This design was run with a modified .lib file in place of the original IHP SG13G2 PDK's. Gate delays, capacitances and power were changed (see the excerpt below), so these are not the results of the original IHP SG13G2. The PDK's .lef, .gds and wire RC files are unchanged.

===== src/rtl/rv32_mem_arbiter.sv =====
// rv32_mem_arbiter: shares one single-ported memory between the fetch port
// (M0, i_*) and the data port (M1, d_*). The winning request is latched onto
// the m_* port and held until m_done; completion and read data are routed
// back to the owner. The data port has priority, and a wait counter lets a
// starved fetch win once it has lost MAX_WAIT arbitrations in a row.
//
// Optional build macro RV32_MEM_ARB_STATS_EN adds the grant/conflict counters
// stat_i_grants, stat_d_grants and stat_conflicts.
//
// state  | meaning
// IDLE   | no transfer in flight, m_valid=0, arbitrate every cycle
// BUSY_I | fetch request on the memory port, waiting for m_done
// BUSY_D | data request on the memory port, waiting for m_done

module rv32_mem_arbiter #(
    parameter int ADDR_W   = 32,
    parameter int MAX_WAIT = 4
) (
    input  logic              clk,
    input  logic              reset,
    input  logic              i_valid,
    input  logic [ADDR_W-1:0] i_addr,
    output logic              i_done,
    output logic [31:0]       i_rdata,
    input  logic              d_valid,
    input  logic              d_we,
    input  logic [ADDR_W-1:0] d_addr,
    input  logic [31:0]       d_wdata,
    input  logic [3:0]        d_wstrb,
    output logic              d_done,
    output logic [31:0]       d_rdata,
    output logic              m_valid,
    output logic              m_we,
    output logic [ADDR_W-1:0] m_addr,
    output logic [31:0]       m_wdata,
    output logic [3:0]        m_wstrb,
    input  logic              m_done,
    input  logic [31:0]       m_rdata
`ifdef RV32_MEM_ARB_STATS_EN
    ,
    output logic [31:0]       stat_i_grants,
    output logic [31:0]       stat_d_grants,
    output logic [31:0]       stat_conflicts
`endif
);

    typedef enum logic [1:0] {IDLE, BUSY_I, BUSY_D} state_t;

    state_t            state_q, state_d;
    logic              m_valid_q, m_valid_d;
    logic              m_we_q, m_we_d;
    logic [ADDR_W-1:0] m_addr_q, m_addr_d;
    logic [31:0]       m_wdata_q, m_wdata_d;
    logic [3:0]        m_wstrb_q, m_wstrb_d;
    logic [3:0]        wait_cnt_q, wait_cnt_d;

    logic arb_en;
    logic i_cand;
    logic d_cand;
    logic grant_i;
    logic grant_d;

    // Arbitration, request latching and anti-starvation bookkeeping.
    always_comb begin
        state_d    = state_q;
        m_valid_d  = m_valid_q;
        m_we_d     = m_we_q;
        m_addr_d   = m_addr_q;
        m_wdata_d  = m_wdata_q;
        m_wstrb_d  = m_wstrb_q;
        wait_cnt_d = wait_cnt_q;

        // Arbitration happens in IDLE and at the completion edge of a busy
        // transfer; the completing master's valid is stale in that cycle.
        arb_en  = (state_q == IDLE) || m_done;
        i_cand  = i_valid && (state_q != BUSY_I);
        d_cand  = d_valid && (state_q != BUSY_D);
        grant_i = arb_en && i_cand && ((wait_cnt_q >= 4'(MAX_WAIT)) || !d_cand);
        grant_d = arb_en && d_cand && !grant_i;

        if (grant_i) begin
            state_d    = BUSY_I;
            m_valid_d  = 1'b1;
            m_we_d     = 1'b0;
            m_addr_d   = i_addr;
            m_wdata_d  = '0;
            m_wstrb_d  = 4'h0;
            wait_cnt_d = 4'h0;
        end else if (grant_d) begin
            state_d   = BUSY_D;
            m_valid_d = 1'b1;
            m_we_d    = d_we;
            m_addr_d  = d_addr;
            m_wdata_d = d_wdata;
            m_wstrb_d = d_we ? d_wstrb : 4'h0;
            if (i_cand && (wait_cnt_q != 4'hF)) begin
                wait_cnt_d = wait_cnt_q + 4'h1;
            end
        end else if (arb_en) begin
            state_d   = IDLE;
            m_valid_d = 1'b0;
        end
    end

    // State and memory-port registers.
    always_ff @(posedge clk or posedge reset) begin
        if (reset) begin
            state_q    <= IDLE;
            m_valid_q  <= 1'b0;
            m_we_q     <= 1'b0;
            m_addr_q   <= '0;
            m_wdata_q  <= '0;
            m_wstrb_q  <= 4'h0;
            wait_cnt_q <= 4'h0;
        end else begin
            state_q    <= state_d;
            m_valid_q  <= m_valid_d;
            m_we_q     <= m_we_d;
            m_addr_q   <= m_addr_d;
            m_wdata_q  <= m_wdata_d;
            m_wstrb_q  <= m_wstrb_d;
            wait_cnt_q <= wait_cnt_d;
        end
    end

    // Completion routing: done pulses follow m_done only for the owner.
    always_comb begin
        i_done  = m_done && (state_q == BUSY_I);
        d_done  = m_done && (state_q == BUSY_D);
        i_rdata = m_rdata;
        d_rdata = m_rdata;
    end

    assign m_valid = m_valid_q;
    assign m_we    = m_we_q;
    assign m_addr  = m_addr_q;
    assign m_wdata = m_wdata_q;
    assign m_wstrb = m_wstrb_q;

`ifdef RV32_MEM_ARB_STATS_EN
    logic [31:0] stat_i_q, stat_i_d;
    logic [31:0] stat_d_q, stat_d_d;
    logic [31:0] stat_c_q, stat_c_d;

    // Grant and conflict counters; they wrap naturally at 2^32.
    always_comb begin
        stat_i_d = stat_i_q + {31'b0, grant_i};
        stat_d_d = stat_d_q + {31'b0, grant_d};
        stat_c_d = stat_c_q + {31'b0, (arb_en && i_cand && d_cand)};
    end

    // Statistics registers.
    always_ff @(posedge clk or posedge reset) begin
        if (reset) begin
            stat_i_q <= '0;
            stat_d_q <= '0;
            stat_c_q <= '0;
        end else begin
            stat_i_q <= stat_i_d;
            stat_d_q <= stat_d_d;
            stat_c_q <= stat_c_d;
        end
    end

    assign stat_i_grants  = stat_i_q;
    assign stat_d_grants  = stat_d_q;
    assign stat_conflicts = stat_c_q;
`endif

endmodule


===== config.mk =====
export PLATFORM = ihp-sg13g2
export DESIGN_NAME = rv32_mem_arbiter
export DESIGN_NICKNAME = d
export VERILOG_FILES = /design/src/rtl/rv32_mem_arbiter.sv
export SDC_FILE = /design/constraint.sdc
export NUM_CORES = 1
export LEC_CHECK = 0
export CAP_MARGIN = 20
export CORE_MARGIN = 18
export CORE_UTILIZATION = 45
export CTS_BUF_LIST = sg13g2_buf_8
export DETAILED_ROUTE_END_ITERATION = 8
export DONT_BUFFER_PORTS = 1
export LIB_FILES = /design/modified/sg13g2_stdcell_typ_1p20V_25C.lib
export PLACE_DENSITY_LB_ADDON = 0.05
export SLEW_MARGIN = 25
export SYNTH_ARGS = -nofsm -noshare
export SYNTH_HDL_FRONTEND = slang
export SYNTH_SLANG_ARGS = --single-unit

===== constraint.sdc =====
create_clock -name clk -period 1.8 [get_ports clk]
set_input_delay 0.09 -clock clk [delete_from_list [all_inputs] [get_ports clk]]
set_output_delay 0.09 -clock clk [all_outputs]
set_load 0.05 [all_outputs]

===== ihp-sg13g2_excerpts/config.mk =====
# Some lines of ihp-sg13g2/config.mk
# A value set with ?= is a default, which the design's own settings replace.
export DONT_USE_CELLS += \
sg13g2_lgcp_1 \
sg13g2_sighold \
sg13g2_slgcp_1 \
sg13g2_dfrbp_2
export MIN_ROUTING_LAYER    ?= Metal2
export MAX_ROUTING_LAYER    ?= Metal5

===== ihp-sg13g2_excerpts/tech.lef =====
# Some lines of ihp-sg13g2/lef/sg13g2_tech.lef
LAYER Metal1
  TYPE ROUTING ;
  DIRECTION HORIZONTAL ;
  PITCH 0.42 ;
  WIDTH 0.16 ;
END Metal1
LAYER Metal2
  TYPE ROUTING ;
  DIRECTION VERTICAL ;
  PITCH 0.48 ;
  WIDTH 0.20 ;
END Metal2
LAYER Metal3
  TYPE ROUTING ;
  DIRECTION HORIZONTAL ;
  PITCH 0.42 ;
  WIDTH 0.20 ;
END Metal3
LAYER Metal4
  TYPE ROUTING ;
  DIRECTION VERTICAL ;
  PITCH 0.48 ;
  WIDTH 0.20 ;
END Metal4
LAYER Metal5
  TYPE ROUTING ;
  DIRECTION HORIZONTAL ;
  PITCH 0.42 ;
  WIDTH 0.20 ;
END Metal5
# Some lines of ihp-sg13g2/lef/sg13g2_stdcell.lef
SITE CoreSite
  CLASS CORE ;
  SIZE 0.48 BY 3.78 ;
END CoreSite

===== ihp-sg13g2_excerpts/setRC.tcl =====
# Some lines of ihp-sg13g2/setRC.tcl
# kohm/um and pF/um, for estimates until the routed wires are extracted.
set_layer_rc -layer Metal2 -resistance 2.53519E-03 -capacitance 1.69121E-04
set_layer_rc -layer Metal3 -resistance 1.54329E-03 -capacitance 1.82832E-04
set_layer_rc -layer Metal4 -resistance 6.31424E-04 -capacitance 1.66454E-04
set_layer_rc -layer Metal5 -resistance 6.84051E-04 -capacitance 8.57431E-05
set_wire_rc -signal -resistance 2.07259E-03 -capacitance 1.73072E-04
set_wire_rc -clock -resistance 2.48603E-03 -capacitance 1.44812E-04

===== ihp-sg13g2_excerpts/modified/cells.lib =====
/* modified .lib (not the original values) */
/* Excerpt of the modified library that the flow read. It holds, for a selection of cell families,
   the type with the most instances after synthesis of run 1. It also covers part of the worst setup
   path after layout of run 1. Some of that path's arcs have their delay table, with only the index
   points near the path's slews and loads. Of an arc's conditions, only those that set its delay on
   the path are kept. Further tables are examples, with their first few index points only.
   Everything else is left out. */
/* /design/modified/sg13g2_stdcell_typ_1p20V_25C.lib (modified) */
library (sg13g2_stdcell_typ_1p20V_25C) {
  delay_model : table_lookup;
  capacitive_load_unit (1,pf);
  leakage_power_unit : "1pW";
  time_unit : "1ns";
  voltage_unit : "1V";
  nom_voltage : 1.2;
  power_lut_template (POWER_7x7ds1) {
    variable_1 : input_transition_time;
    variable_2 : total_output_net_capacitance;
  }
  lu_table_template (TIMING_DELAY_7x7ds1) {
    variable_1 : input_net_transition;
    variable_2 : total_output_net_capacitance;
  }
  power_lut_template (passive_POWER_7x1ds1) {
    variable_1 : input_transition_time;
  }
  cell (sg13g2_a21oi_1) {
    area : 9.072;
    cell_leakage_power : 81.2787;
    pin (Y) {
      direction : "output";
      function : "!((A1*A2)+B1)";
    }
    pin (A1) {
      direction : "input";
      capacitance : 0.00313448;
    }
    pin (A2) {
      direction : "input";
      capacitance : 0.00317147;
    }
    pin (B1) {
      direction : "input";
      capacitance : 0.00299342;
    }
  }
  cell (sg13g2_a221oi_1) {
    area : 14.5152;
    pin (Y) {
      direction : "output";
      function : "!((A1*A2)+(B1*B2)+C1)";
      timing () {
        related_pin : "A1";
        timing_sense : negative_unate;
        timing_type : combinational;
        when : "(A2 * !B1 * !B2 * !C1)";
        cell_fall (TIMING_DELAY_7x7ds1) {
          index_1 ("0.0186, 0.0966, 0.174");
          index_2 ("0.001, 0.0234, 0.039");
          values ( \
            "0.0451539, 0.133233, 0.19091", \
            "0.076939, 0.1703, 0.228122", \
            "0.0983127, 0.204178, 0.264197" \
          );
        }
      }
    }
    pin (A1) {
      direction : "input";
      capacitance : 0.00308521;
    }
    pin (A2) {
      direction : "input";
      capacitance : 0.00312257;
    }
    pin (B1) {
      direction : "input";
      capacitance : 0.00304151;
    }
    pin (B2) {
      direction : "input";
      capacitance : 0.00314141;
    }
    pin (C1) {
      direction : "input";
      capacitance : 0.00297014;
    }
  }
  cell (sg13g2_and3_1) {
    area : 12.7008;
    cell_leakage_power : 120.263;
    pin (X) {
      direction : "output";
      function : "(A*B*C)";
      timing () {
        related_pin : "A";
        timing_sense : positive_unate;
        timing_type : combinational;
        cell_rise (TIMING_DELAY_7x7ds1) {
          index_1 ("0.0186, 0.0966, 0.174");
          index_2 ("0.001, 0.0234");
          values ( \
            "0.0746173, 0.137372", \
            "0.101011, 0.164189", \
            "0.120225, 0.184677" \
          );
        }
      }
      internal_power () {
        related_pin : "C";
        rise_power (POWER_7x7ds1) {
          index_1 ("0.0186, 0.0966");
          index_2 ("0.001, 0.0234");
          values ( \
            "0.0132327, 0.013706", \
            "0.0129464, 0.0134223" \
          );
        }
      }
    }
    pin (A) {
      direction : "input";
      capacitance : 0.00187643;
    }
    pin (B) {
      direction : "input";
      capacitance : 0.00186066;
    }
    pin (C) {
      direction : "input";
      capacitance : 0.00186664;
    }
  }
  cell (sg13g2_buf_1) {
    area : 7.2576;
    cell_leakage_power : 78.3251;
    pin (X) {
      direction : "output";
      function : "A";
      timing () {
        related_pin : "A";
        timing_sense : positive_unate;
        timing_type : combinational;
        cell_rise (TIMING_DELAY_7x7ds1) {
          index_1 ("0.0186, 0.0966, 0.174");
          index_2 ("0.001, 0.0234, 0.039, 0.0648");
          values ( \
            "0.0347906, 0.0807205, 0.111224, 0.161573", \
            "0.058082, 0.10446, 0.135012, 0.185283", \
            "0.0726516, 0.119545, 0.15004, 0.200395" \
          );
        }
      }
      internal_power () {
        related_pin : "A";
        rise_power (POWER_7x7ds1) {
          index_1 ("0.0186, 0.0966, 0.174");
          index_2 ("0.001, 0.0234, 0.039");
          values ( \
            "0.00908593, 0.00973783, 0.00972109", \
            "0.00865445, 0.00918878, 0.0093109", \
            "0.00871485, 0.00910684, 0.00912054" \
          );
        }
      }
    }
    pin (A) {
      direction : "input";
      capacitance : 0.0026029;
    }
  }
  cell (sg13g2_buf_2) {
    area : 9.072;
    pin (X) {
      direction : "output";
      function : "A";
      timing () {
        related_pin : "A";
        timing_sense : positive_unate;
        timing_type : combinational;
        cell_rise (TIMING_DELAY_7x7ds1) {
          index_1 ("0.174, 0.3294");
          index_2 ("0.001, 0.0468");
          values ( \
            "0.0824131, 0.1333", \
            "0.106954, 0.160802" \
          );
        }
      }
    }
    pin (A) {
      direction : "input";
      capacitance : 0.00301215;
    }
  }
  cell (sg13g2_dfrbpq_1) {
    area : 48.9888;
    cell_leakage_power : 285.889;
    pin (Q) {
      direction : "output";
      function : "IQ";
      timing () {
        related_pin : "CLK";
        timing_sense : non_unate;
        timing_type : rising_edge;
        cell_fall (TIMING_DELAY_7x7ds1) {
          index_1 ("0.0186, 0.0966");
          index_2 ("0.001, 0.0234, 0.039");
          values ( \
            "0.138857, 0.188206, 0.219358", \
            "0.172705, 0.222168, 0.253443" \
          );
        }
      }
    }
    pin (CLK) {
      direction : "input";
      capacitance : 0.00274198;
      internal_power () {
        rise_power (passive_POWER_7x1ds1) {
          index_1 ("0.0186, 0.0966");
          values ( \
            "0.0157969, 0.0152445" \
          );
        }
      }
    }
    pin (D) {
      direction : "input";
      capacitance : 0.00140542;
    }
    pin (RESET_B) {
      direction : "input";
      capacitance : 0.00503579;
    }
    ff (IQ,IQN) {
      clear : "RESET_B'";
      clocked_on : "CLK";
      next_state : "D";
    }
  }
  cell (sg13g2_inv_1) {
    area : 5.4432;
    cell_leakage_power : 63.0032;
    pin (Y) {
      direction : "output";
      function : "!(A)";
      timing () {
        related_pin : "A";
        timing_sense : negative_unate;
        timing_type : combinational;
        cell_rise (TIMING_DELAY_7x7ds1) {
          index_1 ("0.0186, 0.0966, 0.174");
          index_2 ("0.001, 0.0234, 0.039");
          values ( \
            "0.0191252, 0.0789541, 0.119167", \
            "0.0370451, 0.118462, 0.160278", \
            "0.0459971, 0.149758, 0.19645" \
          );
        }
      }
    }
    pin (A) {
      direction : "input";
      capacitance : 0.00255203;
    }
  }
  cell (sg13g2_nand3_1) {
    area : 9.072;
    cell_leakage_power : 71.4915;
    pin (Y) {
      direction : "output";
      function : "!(A*B*C)";
      timing () {
        related_pin : "A";
        timing_sense : negative_unate;
        timing_type : combinational;
        cell_rise (TIMING_DELAY_7x7ds1) {
          index_1 ("0.0186, 0.0966, 0.174");
          index_2 ("0.001, 0.0234, 0.039");
          values ( \
            "0.0184454, 0.0643588, 0.0954907", \
            "0.0354918, 0.095305, 0.127438", \
            "0.0439506, 0.119897, 0.155732" \
          );
        }
      }
    }
    pin (A) {
      direction : "input";
      capacitance : 0.00224622;
    }
    pin (B) {
      direction : "input";
      capacitance : 0.0023474;
    }
    pin (C) {
      direction : "input";
      capacitance : 0.00232375;
    }
  }
  cell (sg13g2_nor2_1) {
    area : 7.2576;
    cell_leakage_power : 59.7049;
    pin (Y) {
      direction : "output";
      function : "!(A+B)";
      timing () {
        related_pin : "A";
        timing_sense : negative_unate;
        timing_type : combinational;
        cell_rise (TIMING_DELAY_7x7ds1) {
          index_1 ("0.0186, 0.0966");
          index_2 ("0.001, 0.0234");
          values ( \
            "0.0272661, 0.112396", \
            "0.0426469, 0.132626" \
          );
        }
      }
    }
    pin (A) {
      direction : "input";
      capacitance : 0.00310149;
    }
    pin (B) {
      direction : "input";
      capacitance : 0.00297744;
    }
  }
  cell (sg13g2_o21ai_1) {
    area : 9.072;
    cell_leakage_power : 127.906;
    pin (Y) {
      direction : "output";
      function : "!((A1+A2)*B1)";
      timing () {
        related_pin : "A1";
        timing_sense : negative_unate;
        timing_type : combinational;
        cell_rise (TIMING_DELAY_7x7ds1) {
          index_1 ("0.0186, 0.0966, 0.174");
          index_2 ("0.001, 0.0234");
          values ( \
            "0.0828835, 0.277297", \
            "0.118232, 0.31748", \
            "0.141216, 0.351869" \
          );
        }
      }
    }
    pin (A1) {
      direction : "input";
      capacitance : 0.0028321;
    }
    pin (A2) {
      direction : "input";
      capacitance : 0.0028061;
    }
    pin (B1) {
      direction : "input";
      capacitance : 0.00269609;
    }
  }
  cell (sg13g2_or2_2) {
    area : 10.8864;
    pin (X) {
      direction : "output";
      function : "(A+B)";
      timing () {
        related_pin : "B";
        timing_sense : positive_unate;
        timing_type : combinational;
        cell_fall (TIMING_DELAY_7x7ds1) {
          index_1 ("0.0186, 0.0966, 0.174");
          index_2 ("0.001, 0.0468");
          values ( \
            "0.134788, 0.227484", \
            "0.1753, 0.268285", \
            "0.208288, 0.302943" \
          );
        }
      }
    }
    pin (A) {
      direction : "input";
      capacitance : 0.00252977;
    }
    pin (B) {
      direction : "input";
      capacitance : 0.00235214;
    }
  }
  cell (sg13g2_or3_1) {
    area : 12.7008;
    cell_leakage_power : 76.8115;
    pin (X) {
      direction : "output";
      function : "(A+B+C)";
    }
    pin (A) {
      direction : "input";
      capacitance : 0.00267206;
    }
    pin (B) {
      direction : "input";
      capacitance : 0.00260346;
    }
    pin (C) {
      direction : "input";
      capacitance : 0.00247517;
    }
  }
}

Results with the modified .lib:
The excerpt's cells in the synthesized netlist of run 1
{ "synth_cell_usage": {"columns": ["cell", "n", "total_area_um2"], "rows": [
  ["buf_1", 85, 616.9],
  ["dfrbpq_1", 76, 3723.1],
  ["and3_1", 64, 812.9],
  ["o21ai_1", 47, 426.4],
  ["nand3_1", 39, 353.8],
  ["a21oi_1", 37, 335.7],
  ["inv_1", 37, 201.4],
  ["a221oi_1", 32, 464.5],
  ["or3_1", 32, 406.4],
  ["buf_2", 15, 136.1],
  ["nor2_1", 4, 29.0],
  ["or2_2", 1, 10.9],
  ["other types (13)", 35, 584.2],
  ["all cells", 504, 8101.3]
]} }

Cell delays on the worst setup path of the routed design of run 1
Loads are pin plus wire capacitance. Wire resistance can move a delay away from a plain table lookup.
{ "layout_launch": {"path_kind": "register to register", "launch_clk_at_ns": 0.1516} }
{ "layout_path_arcs": {"columns": ["cell", "pins", "edges", "input_wire_delay_ns", "input_slew_ns", "fanout", "load_pF", "arc_delay_ns"], "rows": [
  ["dfrbpq_1", "CLK->Q", "rise->fall", 0.0000, 0.0183, 7, 0.0263, 0.1935],
  ["or2_2", "B->X", "fall->fall", 0.0005, 0.0777, 4, 0.0148, 0.1935],
  ["a21oi_1", "A1->Y", "fall->rise", 0.0000, 0.0582, 7, 0.0295, 0.2023],
  ["buf_2", "A->X", "rise->rise", 0.0004, 0.2307, 7, 0.0346, 0.1292],
  ["buf_1", "A->X", "rise->rise", 0.0007, 0.0588, 6, 0.0227, 0.0914],
  ["buf_1", "A->X", "rise->rise", 0.0003, 0.0697, 8, 0.0259, 0.1010],
  ["a221oi_1", "A1->Y", "rise->fall", 0.0003, 0.0782, 1, 0.0032, 0.0784],
  ["or3_1", "C->X", "fall->fall", 0.0000, 0.0670, 1, 0.0030, 0.1617]
]} }
{ "layout_path_end": {"t_arrival_ns": 1.3048, "required_ns": 1.8438, "path_slack_ns": 0.5391} }

Results with the modified .lib:
==> results of run 1 <==
[critical path, stage by stage (launching register included)]
cell and delay [ns]:
dfrbpq_1 0.19, or2_2 0.19, a21oi_1 0.20, buf_2 0.13, buf_1 0.09, buf_1 0.10, a221oi_1 0.08, or3_1 0.16
[cell families after synthesis]
family | after synthesis | synth area share
AO/OA/AOI/OAI | 120 | 0.157
AND/OR/NAND/NOR | 153 | 0.215
buffers and inverters | 155 | 0.168
flip-flops | 76 | 0.460
[flip-flops by register name, summed over array words and instances (netlist names)]
signal / count
state_q: 2
m_valid: 1
m_addr: 32
m_we: 1
m_wdata: 32
wait_cnt_q: 4
m_wstrb: 4
[cell usage in the layout, fill, tap and decap left out, types with 2 or more instances in the layout]
cell type,Yosys,routed
a221oi_1,32,32
a21oi_1,37,37
nor2_1,4,4
nand3_1,39,39
nand2_1,2,2
a21o_1,3,3
buf_2,15,7
and3_1,64,64
o21ai_1,47,47
or3_1,32,32
nand2b_1,4,4
buf_8,10,17
nor2b_1,2,2
inv_1,37,41
buf_1,85,73
nor4_1,2,2
dfrbpq_1,76,76
[power by group through the flow]
stage	clock, mW	combinational, mW	sequential, mW
after floorplan	0	2.25	6.21
after global routing	1.66	2.38	6.44
final	1.57	2.14	6.36
after CTS	1.59	2.14	6.40
after global placement	0	2.11	6.41
after detailed placement	0	2.14	6.41
[area by class of cell]
class	count	area (sq um)
Clock inverter	4	21.8
Inverter	38	212
Timing Repair Buffer	80	593
Sequential cell	76	3720
Clock buffer	17	401
Fill cell	1072	9750
Multi-Input combinational cell	273	3010
[through the flow]
| step | hold WS (ns) | cell area, sq um | power [mW] | setup slack [ns] |
|---|---|---|---|---|
| after floorplan | 0.196 | 8100 | 8.46 | 0.326 |
| after global placement | 0.180 | 7540 | 8.52 | 0.584 |
| after detailed placement | 0.180 | 7540 | 8.55 | 0.517 |
| after CTS | 0.0304 | 7970 | 10.1 | 0.528 |
| after global routing | 0.0371 | 7970 | 10.5 | 0.431 |
| final | 0.0523 | 7970 | 10.1 | 0.539 |
[final timing paths]
kind | start | endpoint | slack (ns) | cells past startpoint
min reg2reg | wait_cnt_q[3] | wait_cnt_q[3] | 0.27 | 2
max in group asynchronous | reset | m_wdata[27] | 1.17 | 4
max reg2reg | state_q[1] | m_addr[10] | 0.54 | 7
max | state_q[1] | m_addr[10] | 0.54 | 7
min | d_wdata[17] | m_wdata[17] | 0.05 | 2
min in group asynchronous | reset | m_wdata[8] | 0.15 | 1
[metal layers]
metal	GRT usage	share of wire	vias up
Metal5	0	0	-
Metal4	0.00300	0.018	0
Metal3	0.138	0.48	67
Metal2	0.185	0.50	1688
Metal1	-	-	1738
==> results.yml, run 1 <==
floorplanning:
  fp.dieW_microns: 170
  rows: 35
  top_level_ports: 274
  n_tap_cell: 0
  core_area_sq_mm: 0.0177
  initial_cell_density_of_the_core: 0.457
  floorplan.die_area_sq_mm: 0.0290
  fp.dieH_microns: 170
synthesis:
  synth.avg_cell_area_sq_um: 16.1
  fraction_of_synthesized_cell_area_taken_by_the_top_area_cell_type: 0.460
  synth_area_leader_cell: "dfrbpq_1"
  sequential_cell_area_fraction_in_the_yosys_report: 0.460
  synth-warning-count: 1
  synthTopCellsByArea: "dfrbpq_1 (46%), and3_1 (10%), buf_1 (7.6%), a221oi_1 (5.7%), o21ai_1 (5.3%)"
  syn_nets: 642
  post_synth_inst_count: 504
  synth_commonest_cells: "buf_1 (85), dfrbpq_1 (76), and3_1 (64)"
  ys.flop_type: "dfrbpq_1"
  netlist-cell-type-count: 25
  ys_seq_elements: 76
  yosysMostFrequentCell: "buf_1"
  synth_area_sq_mm: 0.00810
cts:
  cts_tree: "done"
  clkLatencyLatePin_ns: 0.16
  cts_post_setup_buffers_inserted: 0
  cts_resized: 0
  clk_pin_slew_ns: 0.02
  numCtsBuffers: 17
  cts.htree.levels: 4
  tritoncts_num_sinks: 76
  longest_clk_path_bufs: 2
  clk_tree_root_cell: "buf_8"
  cts_hold_repair.buffers: 0
global_routing:
  grt_pass1_vias: 3552
  grt_start_max_net_pins: 17
  global_route.overflow_total: 0
  global_route_wire_length_before_repair_microns: 25800
  globalRouteTotalUtil: 0.0803
  grt_antenna_before_repair: 0
drt:
  routedLengthmetal2_microns: 8800
  drt.antenna.violating_nets: 0
  wl_per_cell_microns: 36.3
  first_iter_violations: 176
  metal4WireLength_microns: 327
  drtPass1Iterations: 4
  vias_per_cell: 7.16
  routed_wirelength_microns: 17700
  drc_viols: 0
  detailroute.wirelength.metal3_microns: 8600
  vias: 3493
timing:
  max-slew-margin-rel: 0.809
  timing.final.max_slew_violations: 0
  final-setup-viol-count: 0
  fin_crit_ns: 1.26
  final.setup.tns_ns: 0
  rsz0062_at_grt: "false"
  timing.clock.skew_ns: 0.00361
  tightestPinTransition_ns: 0.480
  fmax_mhz: 793
  final_hold_viol_count: 0
  fanout_violations: 1
  finalCritPeriodShare: 0.701
run_status:
  run_status: "finished, violations left"
  failing_checks: "fanout limit"
cells_and_area:
  finish.net_count: 624
  finish.cell_count_without_fillers: 488
  antenna-diode-count: 0
  drive_above_1_share: 0.0533
  final_util: 0.450
  area.growth.synth_to_final_pct: -1.68
critical_path:
  timing_worst_setup_path_type: "flop to flop"
  worstPathMaxFanout: 8
  critical_path_required_ns: 1.84
  worstPathArrival_ns: 1.30
  start_kind: "flop"
  worstSetupEndpointType: "flop"
placed_design:
  post-place-cells: 467
  gp_congestion: 0.564
  hpwlAfterDp_microns: 14400
  io_buf_count: 0
power:
  cell_internal_pwr_mw: 7.08
  power.density_mw_per_mm2: 1260
  vdd_ir_drop_max_mv: 7.37
  power.switching_fraction: 0.297
  power.sequential.fraction: 0.632
  power.share.clock: 0.156
  switching_power_mw: 2.99
  total_leakage_power_nw: 606
  combPwrFrac: 0.212
job:
  max_cap_viol_count: 0
hold_path:
  worst_hold_path_type: "input port to flop"
Note: power is estimated with default switching activity, not from simulation.
==> inputs of run 2 (changes only) <==
Clock period 1.8 ns to 1.2 ns, I/O delays scaled along.
Results with the modified .lib:
==> run 2 against run 1 <==
Net effect: the flow still finishes with violations (fanout limit); setup slack got worse by 0.42 ns; sequential cell count did not move; first-iteration DRC count fell by 4.5%; combinational power rose by 60%; fmax rose by 17%; global-route usage rose by 0.41 points; core utilization rose by 1.1 points; largest power group unchanged; highest routed layer unchanged.
==> results.yml, run 2 (synthesized netlist as in run 1, its figures left out) <==
drt:
  drtPass1Iterations: 4
  vias: 3567
  routedLengthmetal2_microns: 8850
  drt.antenna.violating_nets: 0
  wl_per_cell_microns: 35.4
  routed_wirelength_microns: 18000
  metal4WireLength_microns: 703
  detailroute.wirelength.metal3_microns: 8440
  first_iter_violations: 168
  vias_per_cell: 7.02
  drc_viols: 0
power:
  vdd_ir_drop_max_mv: 11.9
  total_leakage_power_nw: 592
  power.density_mw_per_mm2: 1880
cts:
  longest_clk_path_bufs: 2
  cts.htree.levels: 4
  tritoncts_num_sinks: 76
  cts_tree: "done"
  numCtsBuffers: 17
  clk_pin_slew_ns: 0.02
  clkLatencyLatePin_ns: 0.16
  clk_tree_root_cell: "buf_8"
floorplanning:
  top_level_ports: 274
  n_tap_cell: 0
  rows: 35
  core_area_sq_mm: 0.0177
  floorplan.die_area_sq_mm: 0.0290
  initial_cell_density_of_the_core: 0.457
  fp.dieH_microns: 170
  fp.dieW_microns: 170
critical_path:
  start_kind: "flop"
  critical_path_required_ns: 1.25
  timing_worst_setup_path_type: "flop to flop"
  worstPathArrival_ns: 1.13
  worstSetupEndpointType: "flop"
  worstPathMaxFanout: 8
placed_design:
  io_buf_count: 0
  gp_congestion: 0.560
  worst_slack_placed_ns: 0.0844
  hpwlAfterDp_microns: 14600
timing:
  rsz0062_at_grt: "false"
  finalWorstSetupSlack_ns: 0.122
  timing.final.max_slew_violations: 0
  timing.clock.skew_ns: 0.00836
  final_hold_viol_count: 0
  fanout_violations: 1
  final-setup-viol-count: 0
  fmax_mhz: 928
  final.setup.tns_ns: 0
  max-slew-margin-rel: 0.856
  tightestPinTransition_ns: 0.361
  fin_crit_ns: 1.08
  final.hold.worst_slack_ns: 0.0165
  finalCritPeriodShare: 0.898
cells_and_area:
  area.growth.synth_to_final_pct: 0.762
  antenna-diode-count: 0
  layout.cells.most_common: "buf_1"
  drive_above_1_share: 0.0610
  most_frequent_cells_in_the_layout: "buf_1 (87), dfrbpq_1 (76), and3_1 (64)"
  nFillCells: 1082
  finish.net_count: 644
run_status:
  failing_checks: "fanout limit"
  run_status: "finished, violations left"
global_routing:
  grt_pass1_vias: 3732
  grt_start_max_net_pins: 17
  global_route.overflow_total: 0
  globalRouteTotalUtil: 0.0844
  global_route_wire_length_before_repair_microns: 27200
  grt_antenna_before_repair: 0
job:
  max_cap_viol_count: 0
hold_path:
  worst_hold_path_type: "input port to flop"
## run 2: cell count changes in the layout (fill, tap and decap cells not counted), sizes merged
| cell | before | now |
|---|---|---|
| buf | 97 | 115 |
| dlygate4sd3 | 0 | 2 |
## run 2: area by class of cell
cell class | instances | area, sq um | area share
flip-flops and latches | 76 | 3720 | 0.456
multi-input cells | 273 | 3010 | 0.369
repair buffers | 100 | 789 | 0.0967
clock buffers | 17 | 401 | 0.0491
inverters | 38 | 214 | 0.0262
clock inverters | 4 | 21.8 | 0.00267
## run 2: worst max-delay path, cell delays in order (launching register included)
cell      delay [ns]
dfrbpq_1        0.19
nor2b_1         0.07
or4_1           0.21
buf_1           0.12
buf_1           0.10
a221oi_1        0.16
or3_1           0.13
## run 2: per-layer routing
| metal | global-route usage | vias up | share of wire |
|---|---|---|---|
| Metal5 | 0 | - | 0 |
| Metal4 | 0.00189 | 0 | 0.039 |
| Metal2 | 0.202 | 1675 | 0.49 |
| Metal1 | - | 1785 | - |
| Metal3 | 0.140 | 107 | 0.47 |
## run 2: where the power goes
group / switching (mW) / internal, mW
Clock: 0.702 / 1.65
Combinational: 1.56 / 1.88
Sequential: 2.28 / 7.27
## run 2: worst paths after layout
path,depth (start not counted),end,startpoint,slack (ns)
setup / recovery,6,m_addr[19],state_q[1],0.12
min in group asynchronous,1,m_wdata[8],reset,0.07
max in group asynchronous,3,m_addr[21],reset,0.79
setup reg to reg,6,m_addr[19],state_q[1],0.12
hold reg to reg,2,wait_cnt_q[2],wait_cnt_q[0],0.27
hold / removal,2,state_q[1],m_done,0.02
## run 2: repair_timing
| action | 4_1_cts | 5_1_grt |
|---|---|---|
| hold buffers | 0 | 2 |
| endpoints found under the hold margin | 0 | 2 |
| resized for setup | 0 | 0 |
| endpoints found under the setup margin | 0 | 4 |
| setup buffers | 0 | 2 |
## run 2: metrics by stage
step,area (sq um),std cells,util,power [mW]
CTS,8110,504,0.458,15.4
finish,8160,508,0.461,15.3
global route,8160,508,0.461,16.0
global placement,7690,483,0.434,13.0
floorplan,8100,504,-,12.7
detailed placement,7690,483,0.434,13.0
==> inputs of run 3 (changes only) <==
Settings changed: HOLD_SLACK_MARGIN set to 0.05, SLEW_MARGIN 25 to 20.
Results with the modified .lib:
==> run 3 against run 2 <==
Net effect: the flow still finishes with violations (fanout limit); combinational power up 4%; sequential cell count unchanged; fmax about the same; via count up 4.4%; first-iteration DRC count up 13%; routed wire length up 2.8%; non-clock buffer count up 37; sequential share of layout area down 3.1 points; clock skew down 0.0047 ns; sequential power about the same; clock-buffer cell count unchanged; critical path type unchanged.
==> results.yml, run 3 (synthesized netlist as in run 1, its figures left out) <==
timing:
  fmax_mhz: 928
  final.setup.tns_ns: 0
  timing.final.max_slew_violations: 0
  tightestPinTransition_ns: 0.351
  fin_crit_ns: 1.08
  max-slew-margin-rel: 0.860
  final_hold_viol_count: 0
  finalWorstSetupSlack_ns: 0.123
  final-setup-viol-count: 0
  fanout_violations: 1
  rsz0062_at_grt: "false"
  finalCritPeriodShare: 0.898
  timing.clock.skew_ns: 0.00366
drt:
  first_iter_violations: 189
  drtPass1Iterations: 4
  drc_viols: 0
  vias: 3723
  vias_per_cell: 6.83
  routed_wirelength_microns: 18500
  wl_per_cell_microns: 33.9
  drt.antenna.violating_nets: 0
cts:
  cts.htree.levels: 4
  clk_tree_root_cell: "buf_8"
  tritoncts_num_sinks: 76
  clk_pin_slew_ns: 0.02
  numCtsBuffers: 17
  longest_clk_path_bufs: 2
  clkLatencyLatePin_ns: 0.16
  cts_tree: "done"
  cts_resized: 0
floorplanning:
  core_area_sq_mm: 0.0177
  n_tap_cell: 0
  fp.dieH_microns: 170
  initial_cell_density_of_the_core: 0.457
  floorplan.die_area_sq_mm: 0.0290
  top_level_ports: 274
  rows: 35
  fp.dieW_microns: 170
cells_and_area:
  layout.cells.most_common: "buf_1"
  reg_area_sq_mm: 0.00372
  nFillCells: 1039
  drive_above_1_share: 0.0569
  finish.net_count: 681
  most_frequent_cells_in_the_layout: "buf_1 (87), dfrbpq_1 (76), and3_1 (64)"
  multi_input_comb_area_sq_mm: 0.00301
  antenna-diode-count: 0
  area.growth.synth_to_final_pct: 8.22
placed_design:
  gp_congestion: 0.560
  io_buf_count: 0
  worst_slack_placed_ns: 0.0844
  hpwlAfterDp_microns: 14600
global_routing:
  grt_start_max_net_pins: 17
  globalRouteTotalUtil: 0.0867
  grt_antenna_before_repair: 0
  global_route.overflow_total: 0
  global_route_wire_length_before_repair_microns: 28000
  grt_pass1_vias: 3878
power:
  power.density_mw_per_mm2: 1760
  post-layout-total-power_mw: 15.5
  total_leakage_power_nw: 565
  vdd_ir_drop_max_mv: 12.0
hold_path:
  worst_hold_path_type: "input port to flop"
critical_path:
  timing_worst_setup_path_type: "flop to flop"
  worstPathMaxFanout: 8
  r2r_setup_slk_ns: 0.12
  start_kind: "flop"
  worstPathArrival_ns: 1.12
  critical_path_required_ns: 1.25
  worstSetupEndpointType: "flop"
run_status:
  failing_checks: "fanout limit"
  run_status: "finished, violations left"
job:
  max_cap_viol_count: 0
run 3: cell types whose count changed in the layout (fill, tap and decap cells not counted), sizes merged:
cell         change
dlygate4sd3     +37
run 3: routing by layer:
metal	track usage	wire, microns	vias up
Metal1	-	-	1858
Metal2	0.209	9180	1749
Metal3	0.143	8640	116
Metal4	0.00189	680	0
Metal5	0	0	-
run 3: where the power goes:
group / switching, mW / internal, mW
Combinational: 1.58 / 1.98
Sequential: 2.28 / 7.27
Clock: 0.701 / 1.66
Total: 4.56 / 10.9
run 3: layout make-up:
type,instances,area share
multi-input cells,273,0.344
flip-flops and latches,76,0.425
clock buffers,17,0.0457
clock inverters,4,0.00248
inverters,38,0.0244
repair buffers,137,0.159
run 3: per-stage QoR:
stage | hold slack (ns) | cells | utilization | instance area (sq um)
finish | 0.103 | 545 | 0.495 | 8770
global route | 0.0893 | 545 | 0.495 | 8770
CTS | 0.0540 | 541 | 0.492 | 8710
detailed placement | 0.120 | 483 | 0.434 | 7690
global placement | 0.120 | 483 | 0.434 | 7690
floorplan | 0.166 | 504 | - | 8100
run 3: final timing paths:
| check | startpoint | end | cells after the start |
|---|---|---|---|
| max | state_q[1] | m_addr[19] | 6 |
| min | m_done | state_q[1] | 3 |
| max reg2reg | state_q[1] | m_addr[19] | 6 |
| min reg2reg | wait_cnt_q[3] | wait_cnt_q[3] | 2 |
| max in group asynchronous | reset | m_addr[23] | 4 |
| min in group asynchronous | reset | m_wdata[8] | 2 |
run 3: critical path, cell delays in order, from the launching register on:
cell      delay [ns]
dfrbpq_1        0.19
nor2b_1         0.07
or4_1           0.21
buf_1           0.12
buf_1           0.10
a221oi_1        0.16
or3_1           0.13
run 3: repair_timing:
action | in CTS | in global routing
setup buffers | 0 | 2
hold buffers | 37 | 2
endpoints found under the hold margin | 39 | 5
setup endpoints to repair | 0 | 2
